`src/rtl/ram_pin_link.sv`:
```
// Serial RAM link: frames a request address onto narrow address pins,
// waits a fixed latency, then collects one or more words from narrow data pins.
module ram_pin_link #(
    parameter int RAM_PINS  = 4,
    parameter int ADDR_BITS = 16,
    parameter int DATA_BITS = 16,
    parameter int LATENCY   = 3,
    parameter int LEN_BITS  = 2
) (
    input  logic                 clk,
    input  logic                 reset,
    input  logic                 req_valid,
    output logic                 req_ready,
    input  logic [ADDR_BITS-1:0] req_addr,
    input  logic [LEN_BITS-1:0]  req_len,
    output logic                 rsp_valid,
    output logic [DATA_BITS-1:0] rsp_data,
    output logic                 rsp_last,
    output logic [RAM_PINS-1:0]  addr_pins,
    input  logic [RAM_PINS-1:0]  data_pins
);

    localparam int NA     = ADDR_BITS / RAM_PINS;
    localparam int ND     = DATA_BITS / RAM_PINS;
    localparam int MAX_AD = (NA > ND) ? NA : ND;
    localparam int MAXC   = (MAX_AD > LATENCY) ? MAX_AD : LATENCY;
    localparam int CNT_W  = $clog2(MAXC + 1);

    localparam logic [CNT_W-1:0] ZERO_C     = CNT_W'(0);
    localparam logic [CNT_W-1:0] ONE_C      = CNT_W'(1);
    localparam logic [CNT_W-1:0] NA_C       = CNT_W'(NA);
    localparam logic [CNT_W-1:0] WAIT_END_C = CNT_W'(LATENCY - 1);
    localparam logic [CNT_W-1:0] ND_END_C   = CNT_W'(ND - 1);

    typedef enum logic [2:0] {
        IDLE  = 3'd0,
        START = 3'd1,
        ADDR  = 3'd2,
        WAIT  = 3'd3,
        DATA  = 3'd4
    } state_t;

    state_t                 state_q;
    logic                   req_ready_q;
    logic                   rsp_valid_q;
    logic                   rsp_last_q;
    logic [DATA_BITS-1:0]   rsp_data_q;
    logic [RAM_PINS-1:0]    addr_pins_q;
    logic [ADDR_BITS-1:0]   addr_sh_q;
    logic [DATA_BITS-1:0]   data_sh_q;
    logic [LEN_BITS-1:0]    len_q;
    logic [LEN_BITS-1:0]    word_q;
    logic [CNT_W-1:0]       cnt_q;
    logic [DATA_BITS-1:0]   data_sh_d;
    logic [DATA_BITS+RAM_PINS-1:0] data_cat_s;

    // Incoming nibble enters at the top so the first (LSB) nibble ends up lowest.
    always_comb begin
        data_cat_s = {data_pins, data_sh_q};
        data_sh_d  = data_cat_s[DATA_BITS+RAM_PINS-1:RAM_PINS];
    end

    // Transaction FSM with all outputs registered.
    always_ff @(posedge clk) begin
        if (reset) begin
            state_q     <= IDLE;
            req_ready_q <= 1'b1;
            rsp_valid_q <= 1'b0;
            rsp_last_q  <= 1'b0;
            rsp_data_q  <= {DATA_BITS{1'b0}};
            addr_pins_q <= {RAM_PINS{1'b0}};
            addr_sh_q   <= {ADDR_BITS{1'b0}};
            data_sh_q   <= {DATA_BITS{1'b0}};
            len_q       <= {LEN_BITS{1'b0}};
            word_q      <= {LEN_BITS{1'b0}};
            cnt_q       <= ZERO_C;
        end else begin
            rsp_valid_q <= 1'b0;
            rsp_last_q  <= 1'b0;
            case (state_q)
                IDLE: begin
                    if (req_valid) begin
                        addr_sh_q   <= req_addr;
                        len_q       <= req_len;
                        word_q      <= {LEN_BITS{1'b0}};
                        addr_pins_q <= {RAM_PINS{1'b1}};
                        req_ready_q <= 1'b0;
                        state_q     <= START;
                    end
                end
                START: begin
                    addr_pins_q <= addr_sh_q[RAM_PINS-1:0];
                    addr_sh_q   <= addr_sh_q >> RAM_PINS;
                    cnt_q       <= ONE_C;
                    state_q     <= ADDR;
                end
                ADDR: begin
                    // cnt_q = nibbles already placed on the pins
                    if (cnt_q == NA_C) begin
                        addr_pins_q <= {RAM_PINS{1'b0}};
                        if (LATENCY == 1) begin
                            cnt_q   <= ZERO_C;
                            state_q <= DATA;
                        end else begin
                            cnt_q   <= ONE_C;
                            state_q <= WAIT;
                        end
                    end else begin
                        addr_pins_q <= addr_sh_q[RAM_PINS-1:0];
                        addr_sh_q   <= addr_sh_q >> RAM_PINS;
                        cnt_q       <= cnt_q + ONE_C;
                    end
                end
                WAIT: begin
                    if (cnt_q == WAIT_END_C) begin
                        cnt_q   <= ZERO_C;
                        state_q <= DATA;
                    end else begin
                        cnt_q <= cnt_q + ONE_C;
                    end
                end
                DATA: begin
                    data_sh_q <= data_sh_d;
                    if (cnt_q == ND_END_C) begin
                        rsp_valid_q <= 1'b1;
                        rsp_data_q  <= data_sh_d;
                        cnt_q       <= ZERO_C;
                        if (word_q == len_q) begin
                            rsp_last_q  <= 1'b1;
                            req_ready_q <= 1'b1;
                            state_q     <= IDLE;
                        end else begin
                            word_q <= word_q + LEN_BITS'(1);
                        end
                    end else begin
                        cnt_q <= cnt_q + ONE_C;
                    end
                end
                default: begin
                    addr_pins_q <= {RAM_PINS{1'b0}};
                    req_ready_q <= 1'b1;
                    cnt_q       <= ZERO_C;
                    state_q     <= IDLE;
                end
            endcase
        end
    end

    assign req_ready = req_ready_q;
    assign rsp_valid = rsp_valid_q;
    assign rsp_last  = rsp_last_q;
    assign rsp_data  = rsp_data_q;
    assign addr_pins = addr_pins_q;

endmodule

```
`config.mk`:
```
export PLATFORM = asap7
export DESIGN_NAME = ram_pin_link
export DESIGN_NICKNAME = d
export VERILOG_FILES = /design/src/rtl/ram_pin_link.sv
export SDC_FILE = /design/constraint.sdc
export NUM_CORES = 1
export LEC_CHECK = 0
export BUFFER_PORTS_ARGS = -buffer_cell BUFx2_ASAP7_75t_R
export CORE_UTILIZATION = 30
export CORNER = TC
export CTS_BUF_LIST = BUFx16f_ASAP7_75t_R
export DETAILED_ROUTE_END_ITERATION = 10
export GPL_TIMING_DRIVEN = 0
export SLEW_MARGIN = 25
export SYNTH_ARGS = -nofsm -noshare
export SYNTH_HDL_FRONTEND = slang
export SYNTH_SLANG_ARGS = --single-unit
```
`constraint.sdc`:
```
# times in ps, capacitances in fF
create_clock -name clk -period 260 [get_ports clk]
set_input_delay 26 -clock clk [delete_from_list [all_inputs] [get_ports clk]]
set_output_delay 26 -clock clk [all_outputs]
set_load 3 [all_outputs]
```
==> impl_metrics.toml, run 1 <==
[cells_and_area]
fin_area_um2 = 53.5
final_core_util = 0.373
area_growth_pct = 21.4
diodes = 0
fill_cells = 688
final_nets = 423
drive_gt1_frac = 0.418

[grt]
first_global_vias = 2946
gr-total-overflow = 0
grt_max_degree = 11
grt_first_pass_wirelength_mm = 1.43
grt.total_usage = 0.0560

[clock_tree]
h-tree-depth = 3
ctsResizeCount = 0
cts-root-buf = "BUFx16f"
cts.sinks = 61
path_clk_slew_ps = 10
cts_made_buffers = 9
cts_hold_buf = 0
cts_setup_buffers = 0
clk_latency_ps = 47
clk_path_buf_depth = 2
cts_tree = "built"

[flow_run]
cap_violations = 0

[route]
ant_nets = 0
dr_total_vias = 3043
drt-wirelength-per-cell_um = 1.72
viasPerCell = 6.21
drc_errors = 0
drtPass1Iterations = 3
wl_um = 841
drt_iter0_markers = 47

[worst_setup_path]
crit_path_start_kind = "flip-flop"
cp_cell_sequence = "NOR2x2 -> NAND2x2 -> NOR2x1 -> BUFx2 -> NAND2x1 -> OA211x2"
cp_data_required_time_ps = 292
arrival_ps = 277
cpMaxStageDelayCell = "DFFHQNx1"
worst_setup_path_end_kind = "flip-flop"
critical_path.max_fanout = 10
worstSetupPathType = "reg -> reg"
slowest_delay_ps = 75

[yosys]
synth.most_common_cell = "DFFHQNx1"
synth-main-ff-cell = "DFFHQNx1"
yosysTopAreaCellShare = 0.403
syn_nets = 366
yosysSeqAreaShare = 0.403
avgSynthCellArea_um2 = 0.129
syn_inst = 341
ys_ff_latch = 61
synth_area_um2 = 44.1
yosysWarnings = 1
async_flop_share = 0
synthTopCellsByArea = "DFFHQNx1 (40%), OA211x2 (10%), NAND2x1 (7.7%)"
synth_cell_types = 34
synthTopCellsByCount = "DFFHQNx1 (61), INVx1 (49), NAND2x1 (39), OA211x2 (39), AO21x1 (18)"
synth_top_cell_by_area = "DFFHQNx1"

[power_and_ir_drop]
ir_drop_mv = 5.82
p_leak_nw = 50.1
pwr_density_cell_nw_per_um2 = 25600

[sta]
setup_violations = 0
timing.fmax_mhz = 4080
setup-tns-final_ps = 0
maxSlewViolCount = 0
finalHoldViolCount = 0
min_period_ps = 245
clock_skew_ps = 3.38
relSlewSlack = 0.801
rsz0062_at_grt = "no"
worst_slew_pin_slew_ps = 63.7
fin_crit_sh = 0.943

[placement]
place_area_um2 = 50.0
port-buffer-count = 46
hpwl_um = 637
place.gp.congestion = 0.549

[die]
start_util = 0.307
io-pin-count = 48
die_y_um = 14.1
fp.coreArea_um2 = 144
die_area_um2 = 199
rows = 44
die_w_um = 14.1

[worst_hold_path]
hold_path.class = "in -> reg"

[run_status]
status = "complete, no violations"
## final cells by class
class,count,area [um^2],share of cell area
Multi-Input combinational cell,201,21.5,0.403
Sequential cell,61,17.8,0.332
Timing Repair Buffer,46,3.35,0.0626
Clock buffer,10,3.21,0.0599
Tap cell,88,2.57,0.0479
Buffer,28,2.49,0.0466
Inverter,51,2.27,0.0425
Clock inverter,5,0.306,0.00572
## cells in the final DEF, fill, tap and decap left out, drive strengths merged
cell / instances
BUF: 84
DFFHQN: 61
INV: 56
NAND2: 42
OA211: 39
AO21: 19
OR2: 14
AND4: 13
AOI211: 12
OR3: 10
OA21: 9
NOR2: 8
AOI21: 6
AND3: 5
OAI21: 4
AND5: 4
XNOR2: 3
AND2: 3
XOR2: 3
OR4: 2
OAI22: 1
AO33: 1
OA22: 1
AO221: 1
AO32: 1
## layer usage
metal  GRT usage  part of all wire  wire (um)  up-vias
M1             -                 -          -     1269
M7             0                 0          0        -
M2         0.127              0.43        360     1605
M6             0                 0          0        0
M4        0.0253             0.083         70       29
M5        0.0148             0.026         22        0
M3         0.107              0.46        388      140
## per-stage QoR
step                      hold WS [ps]  cells  worst slack (ps)  total power [mW]
after floorplan                   45.4    341              29.6             0.906
after global placement            58.0    475              11.8             0.976
after detailed placement          57.8    475              11.5             0.978
after CTS                         13.4    490              13.1              1.38
after global routing              11.5    490              2.61              1.42
final                             13.0    490              14.9              1.37
## state kept, by name, indices dropped and copies added (netlist names)
signal	cells
addr_sh_q	16
rsp_data	16
data_sh_q	12
addr_pins	4
cnt_q	3
state_q	3
len_q	2
word_q	2
req_ready	1
rsp_last	1
rsp_valid	1
## power by group
group / switching, mW / internal (mW)
sequential: 0.0423 / 0.390
clock: 0.131 / 0.268
combinational: 0.285 / 0.253
## critical path, delay by kind of cell (launching register included)
| kind | cells | cell delay (ps) |
|---|---|---|
| DFF | 1 | 75 |
| and+or+nand+nor | 4 | 90 |
| buffers and inverters | 1 | 35 |
| AOI/OAI and AO/OA | 1 | 27 |
## cell families (layout without fill, tap and decap cells)
group                  after synthesis  count (layout)  synth area share
AND/OR/NAND/NOR                    101             101             0.215
AO/OA/AOI/OAI                       94              94             0.252
XOR/XNOR                             6               6            0.0221
flip-flops                          61              61             0.403
buffers and inverters               79             140             0.108
## path summary, 6_finish.rpt
kind / from / end / slack, ps / cells after the start
setup / recovery: cnt_q[1] / rsp_data[10] / 15 / 6
hold / removal: req_len[1] / len_q[1] / 13 / 2
setup reg to reg: cnt_q[1] / rsp_data[10] / 15 / 6
hold reg to reg: addr_sh_q[4] / addr_sh_q[4] / 58 / 1
(Power assumes the default switching activity.)
==> run 2, diff against run 1 <==
- PLACE_DENSITY: default -> 0.45
==> run 2 against run 1 <==
Sequential power about the same. Register-to-register slack hardly changed. Clock skew increased by 0.82 ps. Setup slack worse by 0.17 ps. Global-route usage rose by 0.48 points. Via count grew 3.0%. Critical path depth increased by 1. Flip-flop and latch count is the same. Combinational power barely moved. Final cell count increased by 0.20%. Utilization is 0.26 points higher. First-iteration DRC count fell by 49%.
==> impl_metrics.toml, run 2 (synthesized netlist as in run 1, its figures left out) <==
[grt]
grt_max_degree = 12
grt_first_pass_wirelength_mm = 1.48
grt.total_usage = 0.0609
first_global_vias = 3016
gr-total-overflow = 0

[cells_and_area]
final_nets = 423
area_growth_pct = 22.2
layout.cells.non_filler = 491
layout_common_cells = "BUFx2 (63), DFFHQNx1 (60), INVx1 (50)"
final_common_cell = "BUFx2"
drive_gt1_frac = 0.419
diodes = 0

[power_and_ir_drop]
pwr_density_cell_nw_per_um2 = 26100
ir_drop_mv = 6.80
p_total_mw = 1.41
p_leak_nw = 50.7

[die]
io-pin-count = 48
rows = 44
start_util = 0.307
die_y_um = 14.1
fp.coreArea_um2 = 144
die_area_um2 = 199
die_w_um = 14.1

[worst_setup_path]
worstSetupPathType = "reg -> reg"
worst_setup_path_end_kind = "flip-flop"
worst-r2r-cell-count = 7
critical_path.max_fanout = 10
arrival_ps = 287
cp_data_required_time_ps = 301
crit_path_start_kind = "flip-flop"

[sta]
relSlewSlack = 0.811
maxSlewViolCount = 0
timing.fmax_mhz = 4080
setup_violations = 0
fin_crit_sh = 0.943
worst_slew_pin_slew_ps = 60.5
setup-tns-final_ps = 0
clock_skew_ps = 4.19
finalHoldViolCount = 0
rsz0062_at_grt = "no"
min_period_ps = 245

[route]
drc_errors = 0
drt-wirelength-per-cell_um = 1.89
ant_nets = 0
wl_um = 929
viasPerCell = 6.38
drt_iter0_markers = 24
dr_total_vias = 3135
drtPass1Iterations = 3

[clock_tree]
cts-root-buf = "BUFx16f"
cts_setup_buffers = 0
cts.sinks = 61
clk_path_buf_depth = 2
cts_hold_buf = 0
clk_latency_ps = 48
h-tree-depth = 3
cts_tree = "built"
cts_made_buffers = 9
path_clk_slew_ps = 11
ctsResizeCount = 0

[placement]
dp.cells = 475
port-buffer-count = 46
hpwl_um = 667
place.gp.congestion = 0.526

[flow_run]
cap_violations = 0

[worst_hold_path]
hold_path.class = "in -> reg"
min_path_cells = 2

[run_status]
status = "complete, no violations"
-- run 2: changes by cell type in the layout (fill, tap and decap cells not counted), sizes merged --
cell	delta
BUF	+1
-- run 2: cell type report --
cell class,instances,area (um^2)
Fill cell,745,89.8
Multi-Input combinational cell,201,21.5
Sequential cell,61,17.8
Clock buffer,11,3.53
Timing Repair Buffer,46,3.35
Tap cell,88,2.57
Buffer,28,2.49
Inverter,51,2.27
Clock inverter,5,0.350
-- run 2: stage by stage --
stage	area, um^2	setup WS (ps)	hold WS [ps]	util
after floorplan	44.1	29.6	45.4	-
after global placement	50.0	5.97	57.9	0.348
after detailed placement	50.0	5.77	58.1	0.348
after CTS	53.9	8.57	9.74	0.375
after global routing	53.9	1.92	10.7	0.375
final	53.9	14.7	10.5	0.375
-- run 2: worst paths after layout --
path	startpoint	end	slack [ps]
worst max-delay path	state_q[1]	addr_pins[0]	15
worst max register to register	state_q[1]	addr_pins[0]	15
worst min register to register	addr_sh_q[10]	addr_sh_q[10]	58
worst min-delay path	req_len[0]	len_q[0]	11
-- run 2: worst max-delay path: stages, from the launching register on --
cell and delay, ps:
DFFHQNx1 65, BUFx6f 32, INVx3 12, AO21x1 19, OAI21x1 17, BUFx3 29
OA211x2 38, OA21x2 24
-- run 2: power by group --
group	switching (mW)	total [mW]	internal, mW
combinational	0.288	0.541	0.253
sequential	0.0423	0.433	0.391
clock	0.139	0.435	0.295
-- run 2: layer usage --
| layer | routed length, um | share of wire | GRT usage | up-vias |
|---|---|---|---|---|
| M6 | 0 | 0 | 0 | 0 |
| M7 | 0 | 0 | 0 | - |
| M3 | 400 | 0.43 | 0.103 | 110 |
| M4 | 47 | 0.051 | 0.0198 | 43 |
| M5 | 41 | 0.044 | 0.0287 | 2 |
| M1 | - | - | - | 1270 |
| M2 | 440 | 0.47 | 0.149 | 1710 |
==> run 3, diff against run 2 <==
- CELL_PAD_IN_SITES_DETAIL_PLACEMENT: default -> 0
- CELL_PAD_IN_SITES_GLOBAL_PLACEMENT: default -> 2
- PLACE_DENSITY: 0.45 -> 0.64
- RECOVER_POWER: default -> 25
==> run 3 against run 2 <==
Critical path depth unchanged. Register-to-register slack about the same. Utilization decreased by 0.16 points. Count of clock-buffer cells in the layout decreased by 1. Non-clock buffer count unchanged. Combinational power about the same. Die area unchanged. Clock power decreased by 5.5%. Setup slack got worse by 0.87 ps. Hold slack improved by 1.4 ps. Global-route usage about the same. Maximum frequency decreased by 0.35%. Critical path type unchanged.
==> impl_metrics.toml, run 3 (synthesized netlist as in run 1, its figures left out) <==
[route]
m2_length_um = 440
viasPerCell = 6.20
dr_total_vias = 3043
wl_um = 926
drt-wirelength-per-cell_um = 1.89
drc_errors = 0
drtPass1Iterations = 4
dr_wl_m4_um = 69
routed-wl-m3_um = 376
ant_nets = 0
drt_iter0_markers = 66

[cells_and_area]
final_nets = 423
layout.cells.non_filler = 491
diodes = 0
final_common_cell = "BUFx2"
fill_cells = 749
layout_common_cells = "BUFx2 (63), DFFHQNx1 (60), INVx1 (49)"
drive_gt1_frac = 0.422
area_growth_pct = 21.7
fin_area_um2 = 53.7

[grt]
grt_first_pass_wirelength_mm = 1.46
grt_max_degree = 12
gr-total-overflow = 0
first_global_vias = 2972
grt.total_usage = 0.0608

[clock_tree]
cts.sinks = 61
cts_setup_buffers = 0
path_clk_slew_ps = 10
cts_tree = "built"
cts_hold_buf = 0
clk_path_buf_depth = 2
cts-root-buf = "BUFx16f"
ctsResizeCount = 0
h-tree-depth = 3
cts_made_buffers = 9
clk_latency_ps = 48

[sta]
worst_slew_pin_slew_ps = 60.2
setup-tns-final_ps = 0
finalHoldViolCount = 0
setup_violations = 0
relSlewSlack = 0.812
rsz0062_at_grt = "no"
layout_setup_ws_ps = 13.8
fin_crit_sh = 0.947
clock_skew_ps = 4.01
timing.fmax_mhz = 4060
min_period_ps = 246
maxSlewViolCount = 0

[worst_hold_path]
holdPathEnd = "len_q[0]"
hp-start = "req_len[0]"
min_path_cells = 2
hold_path.class = "in -> reg"

[flow_run]
cap_violations = 0

[placement]
place_ws_ps = 5.37
place_area_um2 = 50.0
port-buffer-count = 46
hpwl_um = 670
dp.cells = 475
place.gp.congestion = 0.524

[worst_setup_path]
reg2reg_to = "rsp_data[11]"
worstSetupPathType = "reg -> reg"
r2r_start = "state_q[0]"
reg2reg_slack_ps = 14
worst_setup_path_end_kind = "flip-flop"
worstSetupStartpoint = "state_q[0]"
critical_path.max_fanout = 10
crit_path_start_kind = "flip-flop"
worst-r2r-cell-count = 7
arrival_ps = 279
cp_data_required_time_ps = 293

[power_and_ir_drop]
pwr_density_cell_nw_per_um2 = 25800
p_leak_nw = 50.3
p_total_mw = 1.38
ir_drop_mv = 5.77

[die]
io-pin-count = 48
die_y_um = 14.1
die_w_um = 14.1
start_util = 0.307
die_area_um2 = 199
fp.coreArea_um2 = 144
rows = 44

[run_status]
status = "complete, no violations"
[run 3: cell count changes in the layout (fill, tap and decap cells not counted)]
| cell | delta |
|---|---|
| INVx3 | +1 |
| INVx1 | -1 |
| INVx2 | +1 |
| BUFx16f | -1 |
[run 3: worst max-delay path, stage by stage (launching register included)]
cell and delay, ps:
DFFHQNx1 51, BUFx6f 25, AND2x4 26, NAND2x2 23, NOR2x1 20, BUFx2 38, NAND2x1 17, OA211x2 28
[run 3: cell type report]
| cell class | instances | area [um^2] | share of cell area |
|---|---|---|---|
| timing repair buffer | 46 | 3.35 | 0.0625 |
| clock buffer | 10 | 3.21 | 0.0598 |
| sequential | 61 | 17.8 | 0.332 |
| tap | 88 | 2.57 | 0.0478 |
| multi-input combinational | 201 | 21.5 | 0.401 |
| inverter | 51 | 2.27 | 0.0424 |
| clock inverter | 6 | 0.437 | 0.00815 |
| buffer | 28 | 2.49 | 0.0464 |
[run 3: worst max-delay path by stage]
stage                          endpoint  slack [ps]
after CTS                  rsp_data[11]           7
after global routing      addr_sh_q[11]           4
after floorplan                cnt_q[2]          30
after global placement     rsp_data[11]           6
after detailed placement   rsp_data[11]           5
final                      rsp_data[11]          14
[run 3: routing by layer]
layer	GRT usage	share of wire	vias to the layer above
M2	0.149	0.48	1609
M4	0.0255	0.075	37
M1	-	-	1271
M7	0	0	-
M5	0.0266	0.042	0
M6	0	0	0
M3	0.100	0.41	126
[run 3: report_power, final]
part	leakage (nW)	internal (mW)	switching [mW]
logic	31.1	0.253	0.287
registers	13.6	0.391	0.0419
clock network	5.58	0.271	0.140
[run 3: per-stage QoR]
step / hold slack (ps) / utilization
final: 11.9 / 0.374
after detailed placement: 57.7 / 0.348
after CTS: 10.0 / 0.373
after floorplan: 45.4 / -
after global placement: 57.7 / 0.348
after global routing: 10.2 / 0.374
